File: src/rtl/lsu_pkg.sv
// Shared definitions for the load/store unit.
// Holds the memory-operation encoding, its width, the LSU FSM state type
// and small helpers that classify an operation and give its access size.
package lsu_pkg;

  localparam int MEMOP_WIDTH = 4;

  typedef enum logic [MEMOP_WIDTH-1:0] {
    MEM_NONE = 4'd0,
    MEM_LB   = 4'd1,
    MEM_LH   = 4'd2,
    MEM_LW   = 4'd3,
    MEM_LD   = 4'd4,
    MEM_LBU  = 4'd5,
    MEM_LHU  = 4'd6,
    MEM_LWU  = 4'd7,
    MEM_SB   = 4'd8,
    MEM_SH   = 4'd9,
    MEM_SW   = 4'd10,
    MEM_SD   = 4'd11
  } memop_t;

  typedef enum logic [1:0] {
    IDLE = 2'd0,
    REQ  = 2'd1,
    DONE = 2'd2
  } lsu_state_t;

  function automatic logic is_load(memop_t op);
    return op inside {MEM_LB, MEM_LH, MEM_LW, MEM_LD, MEM_LBU, MEM_LHU, MEM_LWU};
  endfunction

  function automatic logic is_store(memop_t op);
    return op inside {MEM_SB, MEM_SH, MEM_SW, MEM_SD};
  endfunction

  // log2 of the access width in bytes; non-memory encodings report 0 so they
  // can never be flagged as misaligned.
  function automatic logic [1:0] op_size(memop_t op);
    logic [1:0] sz;
    sz = 2'd0;
    case (op)
      MEM_LH, MEM_LHU, MEM_SH: sz = 2'd1;
      MEM_LW, MEM_LWU, MEM_SW: sz = 2'd2;
      MEM_LD, MEM_SD:          sz = 2'd3;
      default:                 sz = 2'd0;
    endcase
    return sz;
  endfunction

endpackage

File: src/rtl/lsu_mem_align.sv
// mem_align: purely combinational byte-lane logic for the LSU.
// Ports:
//   acc_op, acc_off      operation and low address bits of the op being accepted
//   acc_misalign         that op is a misaligned half/word/double access
//   op, off              latched operation and low address bits
//   store_data           latched rs2 value
//   resp_data            raw data-bus response
//   size                 bus access size (0 byte .. 3 double)
//   strobe               byte-enable lanes for stores, 0 for loads
//   wdata                store data moved onto its byte lanes
//   load_data            response data extracted and sign/zero extended
module mem_align
  import lsu_pkg::*;
(
  input  logic [MEMOP_WIDTH-1:0] acc_op,
  input  logic [2:0]             acc_off,
  output logic                   acc_misalign,
  input  logic [MEMOP_WIDTH-1:0] op,
  input  logic [2:0]             off,
  input  logic [63:0]            store_data,
  input  logic [63:0]            resp_data,
  output logic [2:0]             size,
  output logic [7:0]             strobe,
  output logic [63:0]            wdata,
  output logic [63:0]            load_data
);

  memop_t      acc_kind;
  memop_t      kind;
  logic [1:0]  sz;
  logic [5:0]  bit_shift;
  logic [63:0] shifted;
  logic [7:0]  base_strobe;

  assign acc_kind  = memop_t'(acc_op);
  assign kind      = memop_t'(op);
  assign sz        = op_size(kind);
  assign size      = {1'b0, sz};
  assign bit_shift = {off, 3'b000};
  assign shifted   = resp_data >> bit_shift;
  assign wdata     = store_data << bit_shift;

  // Alignment only depends on the low address bits the access width spans.
  always_comb begin
    acc_misalign = 1'b0;
    case (op_size(acc_kind))
      2'd1:    acc_misalign = acc_off[0];
      2'd2:    acc_misalign = |acc_off[1:0];
      2'd3:    acc_misalign = |acc_off;
      default: acc_misalign = 1'b0;
    endcase
  end

  always_comb begin
    base_strobe = 8'h01;
    case (sz)
      2'd1:    base_strobe = 8'h03;
      2'd2:    base_strobe = 8'h0F;
      2'd3:    base_strobe = 8'hFF;
      default: base_strobe = 8'h01;
    endcase
    strobe = is_store(kind) ? (base_strobe << off) : 8'h00;
  end

  always_comb begin
    load_data = 64'd0;
    case (kind)
      MEM_LB:  load_data = {{56{shifted[7]}},  shifted[7:0]};
      MEM_LH:  load_data = {{48{shifted[15]}}, shifted[15:0]};
      MEM_LW:  load_data = {{32{shifted[31]}}, shifted[31:0]};
      MEM_LD:  load_data = shifted;
      MEM_LBU: load_data = {56'd0, shifted[7:0]};
      MEM_LHU: load_data = {48'd0, shifted[15:0]};
      MEM_LWU: load_data = {32'd0, shifted[31:0]};
      default: load_data = 64'd0;
    endcase
  end

endmodule

File: src/rtl/lsu.sv
// lsu: load/store unit sitting between the ALU and the data bus.
// Accepts one operation at a time, issues at most one bus request, and
// presents the writeback payload until the consumer takes it.
// Ports:
//   clk, reset                         clock, synchronous active-high reset
//   in_valid/in_ready                  operation handshake from the ALU
//   alu_data, store_data, mem_op       address or result, rs2, operation
//   rd, wen                            destination register and write enable
//   dreq_*                             data-bus request
//   dresp_data_ok, dresp_data          data-bus response
//   out_valid/out_ready                writeback handshake
//   out_data, out_rd, out_wen, misalign writeback payload
module lsu
  import lsu_pkg::*;
(
  input  logic                   clk,
  input  logic                   reset,
  input  logic                   in_valid,
  output logic                   in_ready,
  input  logic [63:0]            alu_data,
  input  logic [63:0]            store_data,
  input  logic [MEMOP_WIDTH-1:0] mem_op,
  input  logic [4:0]             rd,
  input  logic                   wen,
  output logic                   dreq_valid,
  output logic [63:0]            dreq_addr,
  output logic [2:0]             dreq_size,
  output logic [7:0]             dreq_strobe,
  output logic [63:0]            dreq_data,
  input  logic                   dresp_data_ok,
  input  logic [63:0]            dresp_data,
  output logic                   out_valid,
  input  logic                   out_ready,
  output logic [63:0]            out_data,
  output logic [4:0]             out_rd,
  output logic                   out_wen,
  output logic                   misalign
);

  lsu_state_t state, state_next;

  memop_t      in_op;
  memop_t      op_q;
  logic [63:0] addr_q;
  logic [63:0] store_q;
  logic [63:0] result_q;
  logic [4:0]  rd_q;
  logic        wen_q;
  logic        mis_q;

  logic        accept;
  logic        in_is_mem;
  logic        acc_misalign;
  logic        in_req;
  logic        in_done;
  logic        resp_fire;
  logic [2:0]  size;
  logic [7:0]  strobe;
  logic [63:0] wdata;
  logic [63:0] load_data;

  assign in_op     = memop_t'(mem_op);
  assign in_is_mem = is_load(in_op) | is_store(in_op);
  assign in_ready  = (state == IDLE);
  assign accept    = in_valid & in_ready;
  assign in_req    = (state == REQ);
  assign in_done   = (state == DONE);
  assign resp_fire = in_req & dresp_data_ok;

  mem_align u_mem_align (
    .acc_op       (mem_op),
    .acc_off      (alu_data[2:0]),
    .acc_misalign (acc_misalign),
    .op           (op_q),
    .off          (addr_q[2:0]),
    .store_data   (store_q),
    .resp_data    (dresp_data),
    .size         (size),
    .strobe       (strobe),
    .wdata        (wdata),
    .load_data    (load_data)
  );

  always_ff @(posedge clk) begin
    if (reset) state <= IDLE;
    else       state <= state_next;
  end

  // Non-memory and misaligned ops skip the bus entirely and report next cycle.
  always_comb begin
    state_next = state;
    case (state)
      IDLE: if (accept) state_next = (!in_is_mem || acc_misalign) ? DONE : REQ;
      REQ:  if (dresp_data_ok) state_next = DONE;
      DONE: if (out_ready) state_next = IDLE;
      default: state_next = IDLE;
    endcase
  end

  // The result register carries the ALU value for non-memory ops and is
  // overwritten by the extracted load data when the bus answers; stores and
  // misaligned ops leave it at zero.
  always_ff @(posedge clk) begin
    if (reset) begin
      op_q     <= MEM_NONE;
      addr_q   <= 64'd0;
      store_q  <= 64'd0;
      result_q <= 64'd0;
      rd_q     <= 5'd0;
      wen_q    <= 1'b0;
      mis_q    <= 1'b0;
    end else if (accept) begin
      op_q     <= in_op;
      addr_q   <= alu_data;
      store_q  <= store_data;
      result_q <= in_is_mem ? 64'd0 : alu_data;
      rd_q     <= rd;
      wen_q    <= wen;
      mis_q    <= acc_misalign;
    end else if (resp_fire) begin
      result_q <= is_load(op_q) ? load_data : 64'd0;
    end
  end

  // Outputs are gated by state so that idle and reset leave everything at zero.
  assign dreq_valid  = in_req;
  assign dreq_addr   = in_req ? addr_q : 64'd0;
  assign dreq_size   = in_req ? size   : 3'd0;
  assign dreq_strobe = in_req ? strobe : 8'd0;
  assign dreq_data   = in_req ? wdata  : 64'd0;

  assign out_valid = in_done;
  assign out_data  = in_done ? result_q : 64'd0;
  assign out_rd    = in_done ? rd_q : 5'd0;
  assign out_wen   = in_done & wen_q & ~mis_q & ~is_store(op_q);
  assign misalign  = in_done & mis_q;

endmodule
File: config.mk
export PLATFORM = asap7
export DESIGN_NAME = lsu
export DESIGN_NICKNAME = d
export VERILOG_FILES = /design/src/rtl/lsu_pkg.sv /design/src/rtl/lsu_mem_align.sv /design/src/rtl/lsu.sv
export SDC_FILE = /design/constraint.sdc
export NUM_CORES = 1
export LEC_CHECK = 0
export ABC_AREA = 1
export BUFFER_PORTS_ARGS = -buffer_cell BUFx2_ASAP7_75t_R
export CAP_MARGIN = 10
export CORE_MARGIN = 1.2
export CORE_UTILIZATION = 51
export CORNER = BC
export DETAILED_ROUTE_END_ITERATION = 8
export HOLD_SLACK_MARGIN = 2.0
export PLACE_DENSITY = 0.79
export REMOVE_ABC_BUFFERS = 1
export SETUP_SLACK_MARGIN = 40.0
export SLEW_MARGIN = 20
export SYNTH_ARGS = -nofsm -noshare
export SYNTH_HDL_FRONTEND = slang
export SYNTH_HIERARCHICAL = 1
export SYNTH_MINIMUM_KEEP_SIZE = 0
export SYNTH_SLANG_ARGS = --single-unit
File: constraint.sdc
# times in ps, capacitances in fF
create_clock -name clk -period 280 [get_ports clk]
set_clock_uncertainty 20 [all_clocks]
set_input_delay 42 -clock clk [delete_from_list [all_inputs] [get_ports clk]]
set_output_delay 42 -clock clk [all_outputs]
set_load 0.5 [all_outputs]
Word-level counts from Yosys, hierarchy flattened
Memory sizes are Yosys's and may differ from the RTL's. A register that Yosys moved wholly into a read port is not among the register bits.
Cells that the tools add are included.
{"block": "totals", "regBits": 205, "romBits": 64, "in_bits": 207, "elab_cells": 87, "n_memories": 2}
{"name": "(no name shown)", "words": 16, "word_bits": 2, "read_ports": 1, "rd_ports_with_merged_regs": 0, "write_ports": 0, "line": "lsu_pkg.sv:42", "rtl": "case (op)"}
{"name": "(no name shown)", "words": 16, "word_bits": 2, "read_ports": 1, "rd_ports_with_merged_regs": 1, "write_ports": 0, "line": "lsu_pkg.sv:42"}
{"block": "op_classes", "eq_ne": 33, "shift": 3, "muxes": 21, "bitwise_logic": 9, "n_reduce_logical": 11}
{"cell": "$mux 64", "count": 7}
{"cell": "$pmux 64 s7", "count": 1}
{"cell": "$shl 64x6->64", "count": 1}
{"cell": "$shr 64x6->64", "count": 1}
{"cell": "$eq 4x3->1 const B", "count": 8}
{"cell": "$eq 4x4->1 const B", "count": 8}
{"cell": "$pmux 8 s3", "count": 1}
{"cell": "$eq 4x2->1 const B", "count": 4}
{"cell": "$mux 8", "count": 2}
{"cell": "$reduce_bool 7->1", "count": 2}
{"cell": "$eq 2x2->1 const B", "count": 5}
{"cell": "$mux 2", "count": 5}
{"cell": "$eq 4x1->1 const B", "count": 2}
{"cell": "$mux 4", "count": 2}
{"cell": "$reduce_bool 4->1", "count": 2}
{"cell": "$shl 8x3->8", "count": 1}
{"cell": "$and 1x1->1", "count": 6}
{"cell": "$eq 2x1->1 const B", "count": 3}
{"cell": "$pmux 2 s3", "count": 1}
{"cell": "$mux 5", "count": 1}
{"cell": "$ne 2x2->1 const B", "count": 2}
{"cell": "$pmux 1 s3", "count": 1}
{"cell": "$reduce_and 3->1", "count": 1}
{"cell": "$reduce_or 3->1", "count": 1}
{"cell": "8 further kinds", "count": 9}

Longest topological paths before layout
Gate-level depths: netlist (run 1).
{"block": "depth", "ltp_word": 8, "ltp_mapped": 15, "depth_no_buf": 12}

Hierarchy
Netlist (run 1), hierarchy kept.
{"module": "lsu", "instances": 1, "cells_per_inst": 1391, "area_per_inst_um2": 168.209}
{"module": "mem_align", "instances": 1, "cells_per_inst": 793, "area_per_inst_um2": 76.778}

Worst setup path before layout (run 1)
No wires, ideal clock.
{"block": "synth_timing", "path_type": "register to output", "start": "register addr_q[0]", "end": "output dreq_data[63]", "arrival_ps": 214.9, "required_ps": 218.0, "setup_slack_ps": 3.1, "stages_incl_launch_ff": 11, "path_buffers": 5, "path_cell_list": "DFFHQNx1 INVx1 BUFx6f BUFx3 BUFx3 BUFx3 BUFx2 OA21x2 OAI21x1 NAND2x1 AND3x1"}
{"block": "synth_between", "elab_chain_cells": 2}
{"element": "start, declared", "line": "lsu.sv:44", "rtl": "logic [63:0] addr_q;"}
{"element": "start signal, assigned", "line": "lsu.sv:114", "rtl": "addr_q <= alu_data;"}
{"element": "$shl 64x6->64", "line": "lsu_mem_align.sv:41", "rtl": "assign wdata = store_data << bit_shift;"}
{"element": "named net wdata[63]", "line": "lsu.sv:59", "rtl": "logic [63:0] wdata;"}
{"element": "$mux 64", "line": "lsu.sv:130", "rtl": "assign dreq_data = in_req ? wdata : 64'd0;"}
{"element": "end, declared", "line": "lsu.sv:29", "rtl": "output logic [63:0] dreq_data,"}
The timed path passes the listed nets, and every way through them passes these cells.

Worst setup path in the final report (run 1)
{"block": "layout_timing", "start": "register addr_q[0]", "end": "output dreq_data[51]"}
Same word-level chain as after synthesis.

==> run metrics, run 1 <==
run status=complete, but fails checks; failing checks=negative setup slack; CP startpoint kind=flip-flop; TritonRoute pass-1 iters=6; Worst setup EP type=primary output; fmax=3.02 GHz; share of cells above drive strength 1=53.1%; switching power share of the total=37.1%; CTS Root Cell=BUFx8; pin count of the biggest net entering global routing=between 80 and 90; drt wl/cell=between 2 and 3 µm; Die Span X=about 24 µm; routability congestion estimate=approximately 0.61; Power Density=around 13000 mW/mm²; part of the power in registers=a little over 30%; post-route design area=between 300 and 400 µm²; Final WS setup=-51.1 ps; CTS buffer count=14; Tcrit/Tclk final=118%; Final HPWL DP=~5200 µm; GRT Residual Overflow=0; Gate Count Post-Synth=~2200; Max Root-Sink Buffers=3; Syn Std Cell Area=245 µm²; GRT Util Overall=between 15 and 20%; CTS tree=built; main flop type after synthesis=DFFHQNx1; IO buf count=around 420; Clock Latency Late Sink=between 60 and 70 ps; Hold Path Class=in -> reg; # diodes=0; Hold Violations, Final=0; Layout area overhead=37.8%; sequential element share of the synthesized area=roughly a quarter; crit path kind=reg -> out; share of total power in combinational logic=between 40% and 50%; Peak VDD IR=between 10000 and 15000 µV; CTS clk-pin slew, worst paths=between 10 and 15 ps; Slew Limit Headroom=a little under three fifths; placed cell count=around 2600; global-route wire length before repair=12000 µm; Routed Wire Length=between 8000 and 9000 µm; #FFs+latches synth=between 200 and 250; fill count=approximately 2000; Iteration-0 DRC Markers=487; hold_ws=approximately 4.4 ps; die extent in y=between 20 and 25 µm; Synth Area per Inst=between 0.1 and 0.15 µm²; H-tree Lvls=1; Final Setup Violations=271; Sink Count=205; RSZ-0062 raised after global routing=yes; vias in the first global route=around 22000; Async SR Flop Fraction=0%; Post-route DRC=0; critical path required time=218 ps; Max Cap Viol=0; r2r setup slk=-37 ps; Via Count=between 20000 and 25000; Critical Path AT=about 270 ps; Psw=about 1600 µW; core area=between 400 and 500 µm²; Reg2Reg Depth=13; unique cell type count in the Yosys netlist=36; Int Pwr=2790 µW; synth warn=33; critical path fanouts, max=5; CP startpoint=addr_q[0]$_SDFFE_PP0P_; reg-to-reg startpoint=addr_q[0]$_SDFFE_PP0P_; starting density of the core=between 50% and 60%; Rows=80; Post-DP Area=about 270 µm²; Final Critical Period=about 330 ps; die area=just under 600 µm²; Clock power frac=21.8%; nets=about 3200; FF-to-FF End=result_q[21]$_SDFFE_PP0P_; ANT nets after route=0; Avg Vias per Cell=around 7.8; max-slew violations=0; # IOs=420; critical path capture point=dreq_data[51]; non-filler cells, final=between 3000 and 4000; leakage power=about 0.24 µW; measured slew at the worst slew-check pin=roughly 140 ps
-- how the worst min path moves through the flow --
stage               slack, ps                        end                      start  cells after the start
floorplan                  17      state[0]$_SDFFE_PP0P_                      reset                      1
finish                      4      state[1]$_SDFFE_PP0P_                  out_ready                      6
detailed placement         26  result_q[19]$_SDFFE_PP0P_  result_q[19]$_SDFFE_PP0P_                      3
global placement           25  result_q[58]$_SDFFE_PP0P_  result_q[58]$_SDFFE_PP0P_                      3
global route                3   store_q[35]$_SDFFE_PP0P_             store_data[35]                      5
CTS                         3      state[1]$_SDFFE_PP0P_                  out_ready                      6
-- what timing repair did --
action / CTS / global route
hold buffers: 351 / 0
hold endpoints to repair: 204 / 0
gates cloned: 15 / 34
setup buffers: 41 / 65
resized for setup: 237 / 304
pin swaps: 25 / 47
endpoints found under the setup margin: 275 / 332
-- logic make-up after synthesis --
group	count (synthesis)	share of synthesized area, %
AND/OR/NAND/NOR	850	32.5
AO/OA/AOI/OAI	715	31.7
buffers and inverters	413	11.3
flip-flops	205	24.4
other	1	0.0179
-- state kept, by name (all words and copies together) (netlist names) --
signal,flops
addr_q,64
mis_q,1
op_q,4
rd_q,5
result_q,64
state,2
store_q,64
wen_q,1
-- layer usage --
layer | wire (µm) | global-route usage (%) | share of wire (%) | vias to the layer above
M7 | 0 | 0 | 0 | -
M4 | 1320 | 5.74 | 15 | 393
M6 | 9 | 0.145 | 0.10 | 0
M3 | 4240 | 32.7 | 49 | 2475
M1 | - | - | - | 8925
M2 | 2680 | 33.0 | 31 | 12800
M5 | 424 | 4.34 | 4.9 | 8
-- critical path, stage by stage (launching register included) --
cell	delay, ps
DFFHQNx2	53
INVx4	16
BUFx6f	19
BUFx6f	16
NOR2x2	15
AO22x2	25
NAND2x1	8
NAND2x1	14
AND3x1	20
BUFx3	13
-- cell usage in the layout (no fill, tap or decap), drive strengths merged, types with 4 or more instances in the layout --
cell type / Yosys / final
BUF: 217 / 1044
OA21: 244 / 244
DFFHQN: 205 / 205
INV: 196 / 200
NAND2: 199 / 199
NOR2: 196 / 197
AOI21: 182 / 182
AND3: 181 / 181
AND2: 158 / 158
OAI21: 130 / 130
AO21: 109 / 109
AND4: 64 / 64
NAND3: 45 / 45
AO22: 17 / 17
AO221: 8 / 8
OA22: 7 / 7
OA211: 6 / 6
OAI22: 6 / 6
OR2: 5 / 5
AOI22: 4 / 4
-- through the flow --
| step | util [%] | TNS (ps) | setup slack (ps) | total power [µW] |
|---|---|---|---|---|
| 2_1_floorplan | - | -164414 | -633 | 2890 |
| 3_3_place_gp | 57.7 | 0 | 4.61 | 2990 |
| 3_5_place_dp | 57.7 | 0 | 1.12 | 3000 |
| 4_1_cts | 67.1 | -3313 | -44.4 | 4180 |
| 5_1_grt | 71.5 | -8614 | -55.0 | 4520 |
| 6_report | 71.5 | -7303 | -51.1 | 4430 |
-- cells in the mapped netlist (2+ instances only) --
master / count / share of area [%]
AND2x2: 158 / 5.6
AND3x1: 180 / 6.4
AND4x1: 64 / 2.7
AO21x1: 109 / 3.9
AO221x1: 8 / 0.48
AO22x1: 17 / 0.91
AOI21x1: 182 / 8.7
AOI22x1: 4 / 0.24
BUFx12f: 8 / 0.86
BUFx2: 155 / 4.6
BUFx3: 35 / 1.2
BUFx4f: 4 / 0.19
BUFx6f: 15 / 0.89
DFFHQNx1: 205 / 24
INVx1: 191 / 3.4
INVx2: 3 / 0.071
NAND2x1: 188 / 6.7
NAND2x2: 11 / 0.65
NAND3x1: 44 / 2.9
NOR2x1: 194 / 6.9
NOR2x2: 2 / 0.12
OA211x2: 6 / 0.29
OA21x2: 244 / 10
OA22x2: 7 / 0.42
OAI21x1: 130 / 6.2
OAI22x1: 6 / 0.36
OR2x2: 5 / 0.18
-- cell type report --
cell class	instances	area [µm²]	area share (%)
tap	160	4.67	1.38
multi-input combinational	1566	163	48.3
tie	1	0.0437	0.0130
inverter	196	9.20	2.72
clock buffer	19	5.03	1.49
sequential	205	59.8	17.7
timing repair buffer	1025	95.1	28.2
clock inverter	4	0.627	0.186
timing repair inverter	1	0.0583	0.0173
-- power groups by stage --
stage	clock [µW]	sequential, µW	combinational (µW)
6_report	965	1340	2130
5_1_grt	989	1350	2180
4_1_cts	963	1340	1870
3_5_place_dp	0	1370	1630
3_3_place_gp	0	1370	1620
2_1_floorplan	0	1390	1490
Note: power is estimated with default switching activity, not from simulation.
==> inputs of run 2 (changes only) <==
Settings changed: ABC_AREA 1 to unset, CORE_UTILIZATION 51 to 50.
==> run 2 against run 1 <==
The flow still finishes with violations (negative setup slack). Worst hold slack gained 1.2 ps. Register-to-register slack lost 9 ps. Critical path type unchanged. Worst setup slack lost 15 ps. First-iteration DRC count grew 39%. Fmax shrank 4.3%. Combinational power grew 2%.
==> run metrics, run 2 <==
#FFs+latches synth=205 (unchanged); area of the multi-input gates=143 µm² (-13%); most common library cells after synthesis=281 x OA211x2, 205 x DFFHQNx1, 205 x INVx1; switching power share of the total=32.9% (-4.2 points); crit-path cells=INVx3, BUFx3, NOR2x2, BUFx6f, AO22x2, AO21x1, AND3x1, BUFx2; commonest non-fill, non-tap cells in the layout=658 x BUFx2, 281 x OA211x2, 254 x BUFx3, 203 x DFFHQNx1, 193 x INVx1; crit path kind=reg -> out; worst path bufs/invs=4 (unchanged); CTS buffer count=26 (+12); Clock Latency Late Sink=76 ps (+12 ps); fill count=1689 (-17%); H-tree Lvls=1 (unchanged); routability congestion estimate=0.604 (-1.3%); Simple-Gate Fraction of Synth Area=27.9% (-4.6 points); delay-heaviest family, CP=buffers and inverters; Layout area overhead=47.2%; Slew Limit Headroom=35.9% (-21 points); global-route wire length before repair=12500 µm (+5.0%); top post-synthesis cells by area=DFFHQNx1 27%, OA211x2 15%, AO21x1 7.7%, AND3x1 6.7%, BUFx2 6.5%; drt wl/cell=3.03 µm (+11%); M3 routed WL=4490 µm (+5.8%); die extent in y=23.5 µm (-3.3%); WL M4=1560 µm (+18%); CP max stage cell=DFFHQNx1; Final HPWL DP=4930 µm (-5.9%); setup_tns=-7272 ps (+31.0 ps); Hold Path Class=in -> reg; Max Root-Sink Buffers=3 (unchanged); Clock power frac=24.5% (+2.7 points); Peak VDD IR=7530 µV (-30%); post-synthesis compound-gate area fraction=33.4% (+1.6 points); share of cells above drive strength 1=61.2% (+8.1 points); Post-DP Area=253 µm² (-7.3%); IO buf count=418 (unchanged); Max Cap Viol=0 (unchanged); failing checks=negative setup slack; RSZ-0062 raised after global routing=yes; core area=438 µm² (-7.3%); TritonRoute pass-1 iters=4 (-2); max-slew violations=0 (unchanged); critical path fanouts, max=25 (+20); Synth Area per Inst=0.110 µm² (-1.5%); CP startpoint kind=flip-flop; part of the power in registers=29.2% (-1.1 points); GRT Util Overall=17.5% (+1.9 points); # IOs=420 (unchanged); Die Span X=23.5 µm (-3.3%); unique cell type count in the Yosys netlist=38 (+5.6%); Int Pwr=3160 µW (+13%); Syn Std Cell Area=223 µm² (-8.9%); largest registers=addr_q x64, result_q x64, store_q x64; post-route design area=328 µm² (-2.8%); run status=complete, but fails checks; Final WS setup=-66.0 ps (-14.9 ps); Avg Vias per Cell=8.34 (+7.6%); nets=3113 (-3.2%); main flop type after synthesis=DFFHQNx1; largest family of logic cells by synthesized area=compound AO/OA/AOI/OAI gates; share of total power in combinational logic=46.3% (-1.7 points); vias in the first global route=22200 (+1.3%); Gate Count Post-Synth=2020 (-7.5%); most common cell after layout, fill and taps aside=BUFx2; Critical Path AT=284 ps (+15 ps); die area=553 µm² (-6.4%); Power Density=14300 mW/mm² (+9.2%); GRT Residual Overflow=0 (unchanged); post-synthesis xor/xnor area fraction=0% (unchanged); r2r setup slk=-46 ps (-9 ps); Rows=77 (-3.8%); Final Critical Period=346 ps (+14.9 ps); CTS Root Cell=BUFx4; ANT nets after route=0 (unchanged); Iteration-0 DRC Markers=677 (+39%); Routed Wire Length=9310 µm (+7.3%); Sink Count=205 (unchanged); Final Setup Violations=274 (+1.1%); Hold Violations, Final=0 (unchanged); Yosys top cell by area=DFFHQNx1; Tcrit/Tclk final=124% (+5.3 points); # diodes=0 (unchanged); measured slew at the worst slew-check pin=205 ps (+67.7 ps); starting density of the core=51.0% (-0.89 points); critical path required time=218 ps (about the same); Worst setup EP type=primary output; Yosys top cell area share=26.8% (+2.4 points); CP max stage delay=41 ps (-11 ps); pin count of the biggest net entering global routing=74 (-8.6%); fmax=2.89 GHz (-4.3%); Post-route DRC=0 (unchanged); wl on M2=2680 µm (about the same); Via Count=25700 (+4.3%); register area=59.8 µm² (about the same); CTS clk-pin slew, worst paths=15 ps (about the same); Async SR Flop Fraction=0% (unchanged); leakage power=0.246 µW (+2.8%); synth warn=33 (unchanged); post-synthesis adder-cell area fraction=0.0588% (+0.059 points); most common cell in the netlist=OA211x2; CTS tree=built; sequential element share of the synthesized area=26.8% (+2.4 points); Psw=1550 µW (-5.8%)
## run 2: timing repair
action	CTS	global route
resized for setup	350	247
hold endpoints to repair	204	12
pin swaps	39	30
hold buffers	408	11
cloned	38	27
setup endpoints to repair	276	358
setup buffers	58	23
## run 2: cell families (layout without fill, tap and decap cells)
logic type | after synthesis | in the layout
adder cells (fa/ha/maj) | 1 | 1
other | 1 | 1
flip-flops | 205 | 205
AO/OA/AOI/OAI | 675 | 676
buffers and inverters | 436 | 1340
AND/OR/NAND/NOR | 702 | 702
## run 2: final cells by class
cell class | instances | share of cell area [%]
clock buffer | 46 | 2.31
clock inverter | 1 | 0.0311
inverter | 209 | 2.96
multi-input combinational | 1379 | 43.4
sequential | 205 | 18.2
tap | 154 | 1.37
tie | 1 | 0.0133
timing repair buffer | 1084 | 31.7
## run 2: final timing paths
check	from	to	depth (start not counted)
hold reg to reg	store_q[62]$_SDFFE_PP0P_	store_q[62]$_SDFFE_PP0P_	2
setup / recovery	addr_q[1]$_SDFFE_PP0P_	dreq_data[39]	8
setup reg to reg	addr_q[0]$_SDFFE_PP0P_	result_q[28]$_SDFFE_PP0P_	12
hold / removal	alu_data[7]	addr_q[7]$_SDFFE_PP0P_	5
## run 2: power groups by stage
stage | clock (µW) | sequential, µW | combinational (µW)
2_1_floorplan | 0 | 1410 | 1320
3_3_place_gp | 0 | 1390 | 1560
3_5_place_dp | 0 | 1390 | 1580
4_1_cts | 1140 | 1360 | 1960
5_1_grt | 1180 | 1380 | 2220
6_report | 1150 | 1370 | 2180
## run 2: per-layer routing
layer	track usage, %	part of all wire [%]
M3	35.5	48
M4	6.87	17
M7	0	0.032
M2	36.9	29
M5	6.22	6.3
M6	0	0.043
## run 2: worst min-delay path: cells and delay by family
family          cells  cell delay, ps
compound gates      1              23
buf+inv             4              48
## run 2: per-stage QoR
step                instances  hold WS (ps)  total power (µW)  utilization (%)  worst slack [ps]
detailed placement       2467          31.6              2960             57.7            -0.295
floorplan                1793          30.1              2730                -              -693
global placement         2467          31.6              2950             57.7              3.98
finish                   3079          5.60              4710             75.0             -66.0
CTS                      3018          2.12              4460             71.4             -56.9
global route             3079          1.98              4780             75.0             -72.5
==> inputs of run 3 (changes only) <==
Settings changed: CORE_MARGIN 1.2 to unset.
==> run 3 against run 2 <==
The flow still finishes with violations (negative setup slack). Critical endpoint is now dreq_data[57]. Fmax shrank 0.45%. Sequential share of layout area grew 0.14 points. First-iteration DRC count grew 22%.
==> run metrics, run 3 (synthesis results as in run 2) <==
total power=4560 µW (-3.2%); CP max stage cell=DFFHQNx1; Max Root-Sink Buffers=3 (unchanged); TritonRoute pass-1 iters=4 (unchanged); Clock Latency Late Sink=77 ps (about the same); reg-to-reg startpoint=addr_q[1]$_SDFFE_PP0P_; Hold Startpoint=reset; part of the power in registers=30.1% (+0.9 points); Routed Wire Length=9110 µm (-2.2%); delay-heaviest family, CP=buffers and inverters; critical path required time=218 ps (about the same); commonest non-fill, non-tap cells in the layout=641 x BUFx2, 281 x OA211x2, 280 x BUFx3, 203 x DFFHQNx1, 196 x AO21x1; Final WS setup=-67.6 ps (-1.57 ps); max-slew violations=0 (unchanged); largest registers=addr_q x64, result_q x64, store_q x64; CTS Root Cell=BUFx4; fmax=2.88 GHz (-0.45%); non-filler cells, final=3075 (-0.13%); Critical Path AT=286 ps (+2 ps); crit-path cells=INVx2, BUFx6f, BUFx12f, NAND2x1, OA211x2, AO21x1, OR2x2, OAI21x1, AND3x1, BUFx3; measured slew at the worst slew-check pin=156 ps (-49.4 ps); Layout area overhead=46.1%; GRT Residual Overflow=0 (unchanged); vias in the first global route=22300 (+0.54%); IO buf count=418 (unchanged); leakage power=0.245 µW (-0.42%); Sink Count=205 (unchanged); Power Density=14000 mW/mm² (-2.4%); GRT Util Overall=18.4% (+0.84 points); Max Cap Viol=0 (unchanged); Final Critical Period=348 ps (+1.57 ps); die area=535 µm² (-3.4%); nets=3112 (-0.032%); Die Span X=23.1 µm (-1.7%); CTS tree=built; most common cell after layout, fill and taps aside=BUFx2; Iteration-0 DRC Markers=827 (+22%); Avg Vias per Cell=8.31 (-0.42%); Peak VDD IR=6410 µV (-15%); Hold Violations, Final=0 (unchanged); Final HPWL DP=4880 µm (-1.1%); worst path bufs/invs=4 (unchanged); # IOs=420 (unchanged); Int Pwr=3020 µW (-4.5%); Worst setup EP type=primary output; pin count of the biggest net entering global routing=74 (unchanged); share of total power in combinational logic=47.8% (+1.5 points); drt wl/cell=2.96 µm (-2.1%); critical path fanouts, max=9 (-64%); CP max stage delay=39 ps (-3 ps); die extent in y=23.1 µm (-1.7%); crit path kind=reg -> out; routability congestion estimate=0.611 (+1.1%); share of cells above drive strength 1=61.3% (+0.12 points); CTS clk-pin slew, worst paths=13 ps (about the same); switching power share of the total=33.8% (+0.92 points); Via Count=25500 (-0.55%); core area=438 µm² (unchanged); H-tree Lvls=1 (unchanged); RSZ-0062 raised after global routing=yes; # diodes=0 (unchanged); Final Setup Violations=264 (-3.6%); CP startpoint kind=flip-flop; Slew Limit Headroom=51.3% (+15 points); global-route wire length before repair=12500 µm (about the same); Rows=77 (unchanged); CP startpoint=addr_q[1]$_SDFFE_PP0P_; Psw=1540 µW (-0.48%); Hold Path Class=in -> reg; Clock power frac=22.0% (-2.5 points); starting density of the core=51.0% (unchanged); failing checks=negative setup slack; setup_tns=-7736 ps (-464 ps); run status=complete, but fails checks; placed cell count=2476 (+0.36%); Post-route DRC=0 (unchanged); Tcrit/Tclk final=124% (+0.56 points); CTS buffer count=26 (unchanged); ANT nets after route=0 (unchanged)
[run 3: changes by cell type in the layout (fill, tap and decap cells not counted), moves of 7 or more]
cell    before  now
AO21x2       9    2
BUFx6f      80   88
AO21x1     189  196
NOR2x2      60   68
BUFx3      254  280
BUFx2      658  641
NOR2x1      48   40
[run 3: worst min-delay path, stage by stage]
cell and delay (ps):
BUFx2 12, INVx3 22, OA211x2 24
[run 3: repair_timing]
action | CTS | global route
gates cloned | 48 | 10
gates resized for setup | 408 | 168
pin swaps | 51 | 52
endpoints found under the setup margin | 275 | 294
hold endpoints to repair | 204 | 35
setup buffers | 63 | 32
hold buffers | 377 | 25
[run 3: final timing paths]
| kind | end | slack, ps | cells after the start |
|---|---|---|---|
| max reg2reg | result_q[44]$_SDFFE_PP0P_ | -49 | 14 |
| max | dreq_data[57] | -68 | 10 |
| min | store_q[35]$_SDFFE_PP0P_ | 4 | 3 |
| min reg2reg | store_q[56]$_SDFFE_PP0P_ | 32 | 2 |
[run 3: routing by layer]
metal	share of wire (%)	vias up	wire (µm)	track usage (%)
M5	5.2	15	476	5.35
M1	-	8874	-	-
M7	0.077	-	7	0.148
M3	50	3103	4560	39.5
M2	28	13100	2560	37.7
M4	17	481	1510	6.41
M6	0.055	2	5	0
[run 3: power by group through the flow]
stage	sequential, µW	combinational [µW]	clock [µW]
final	1370	2180	1000
after global routing	1380	2220	1030
after CTS	1360	2000	987
after detailed placement	1390	1580	0
after global placement	1390	1570	0
after floorplan	1410	1320	0
[run 3: layout make-up]
class,instances,area [µm²]
multi-input cells,1379,143
fillers,1690,112
repair buffers,1082,102
repair inverters,1,0.117
inverters,209,9.70
clock inverters,2,0.394
clock buffers,42,6.25
tie cells,1,0.0437
flip-flops and latches,205,59.8
well taps,154,4.49
[run 3: stage by stage]
stage               hold WS (ps)  utilization, %  setup slack (ps)  instance area (µm²)
finish                      3.68            74.4             -67.6                  326
global route                2.04            74.4             -75.7                  326
CTS                         2.01            71.6             -57.9                  314
detailed placement          31.8            57.9             0.528                  253
global placement            31.4            57.9              6.92                  253
floorplan                   30.1               -              -693                  206
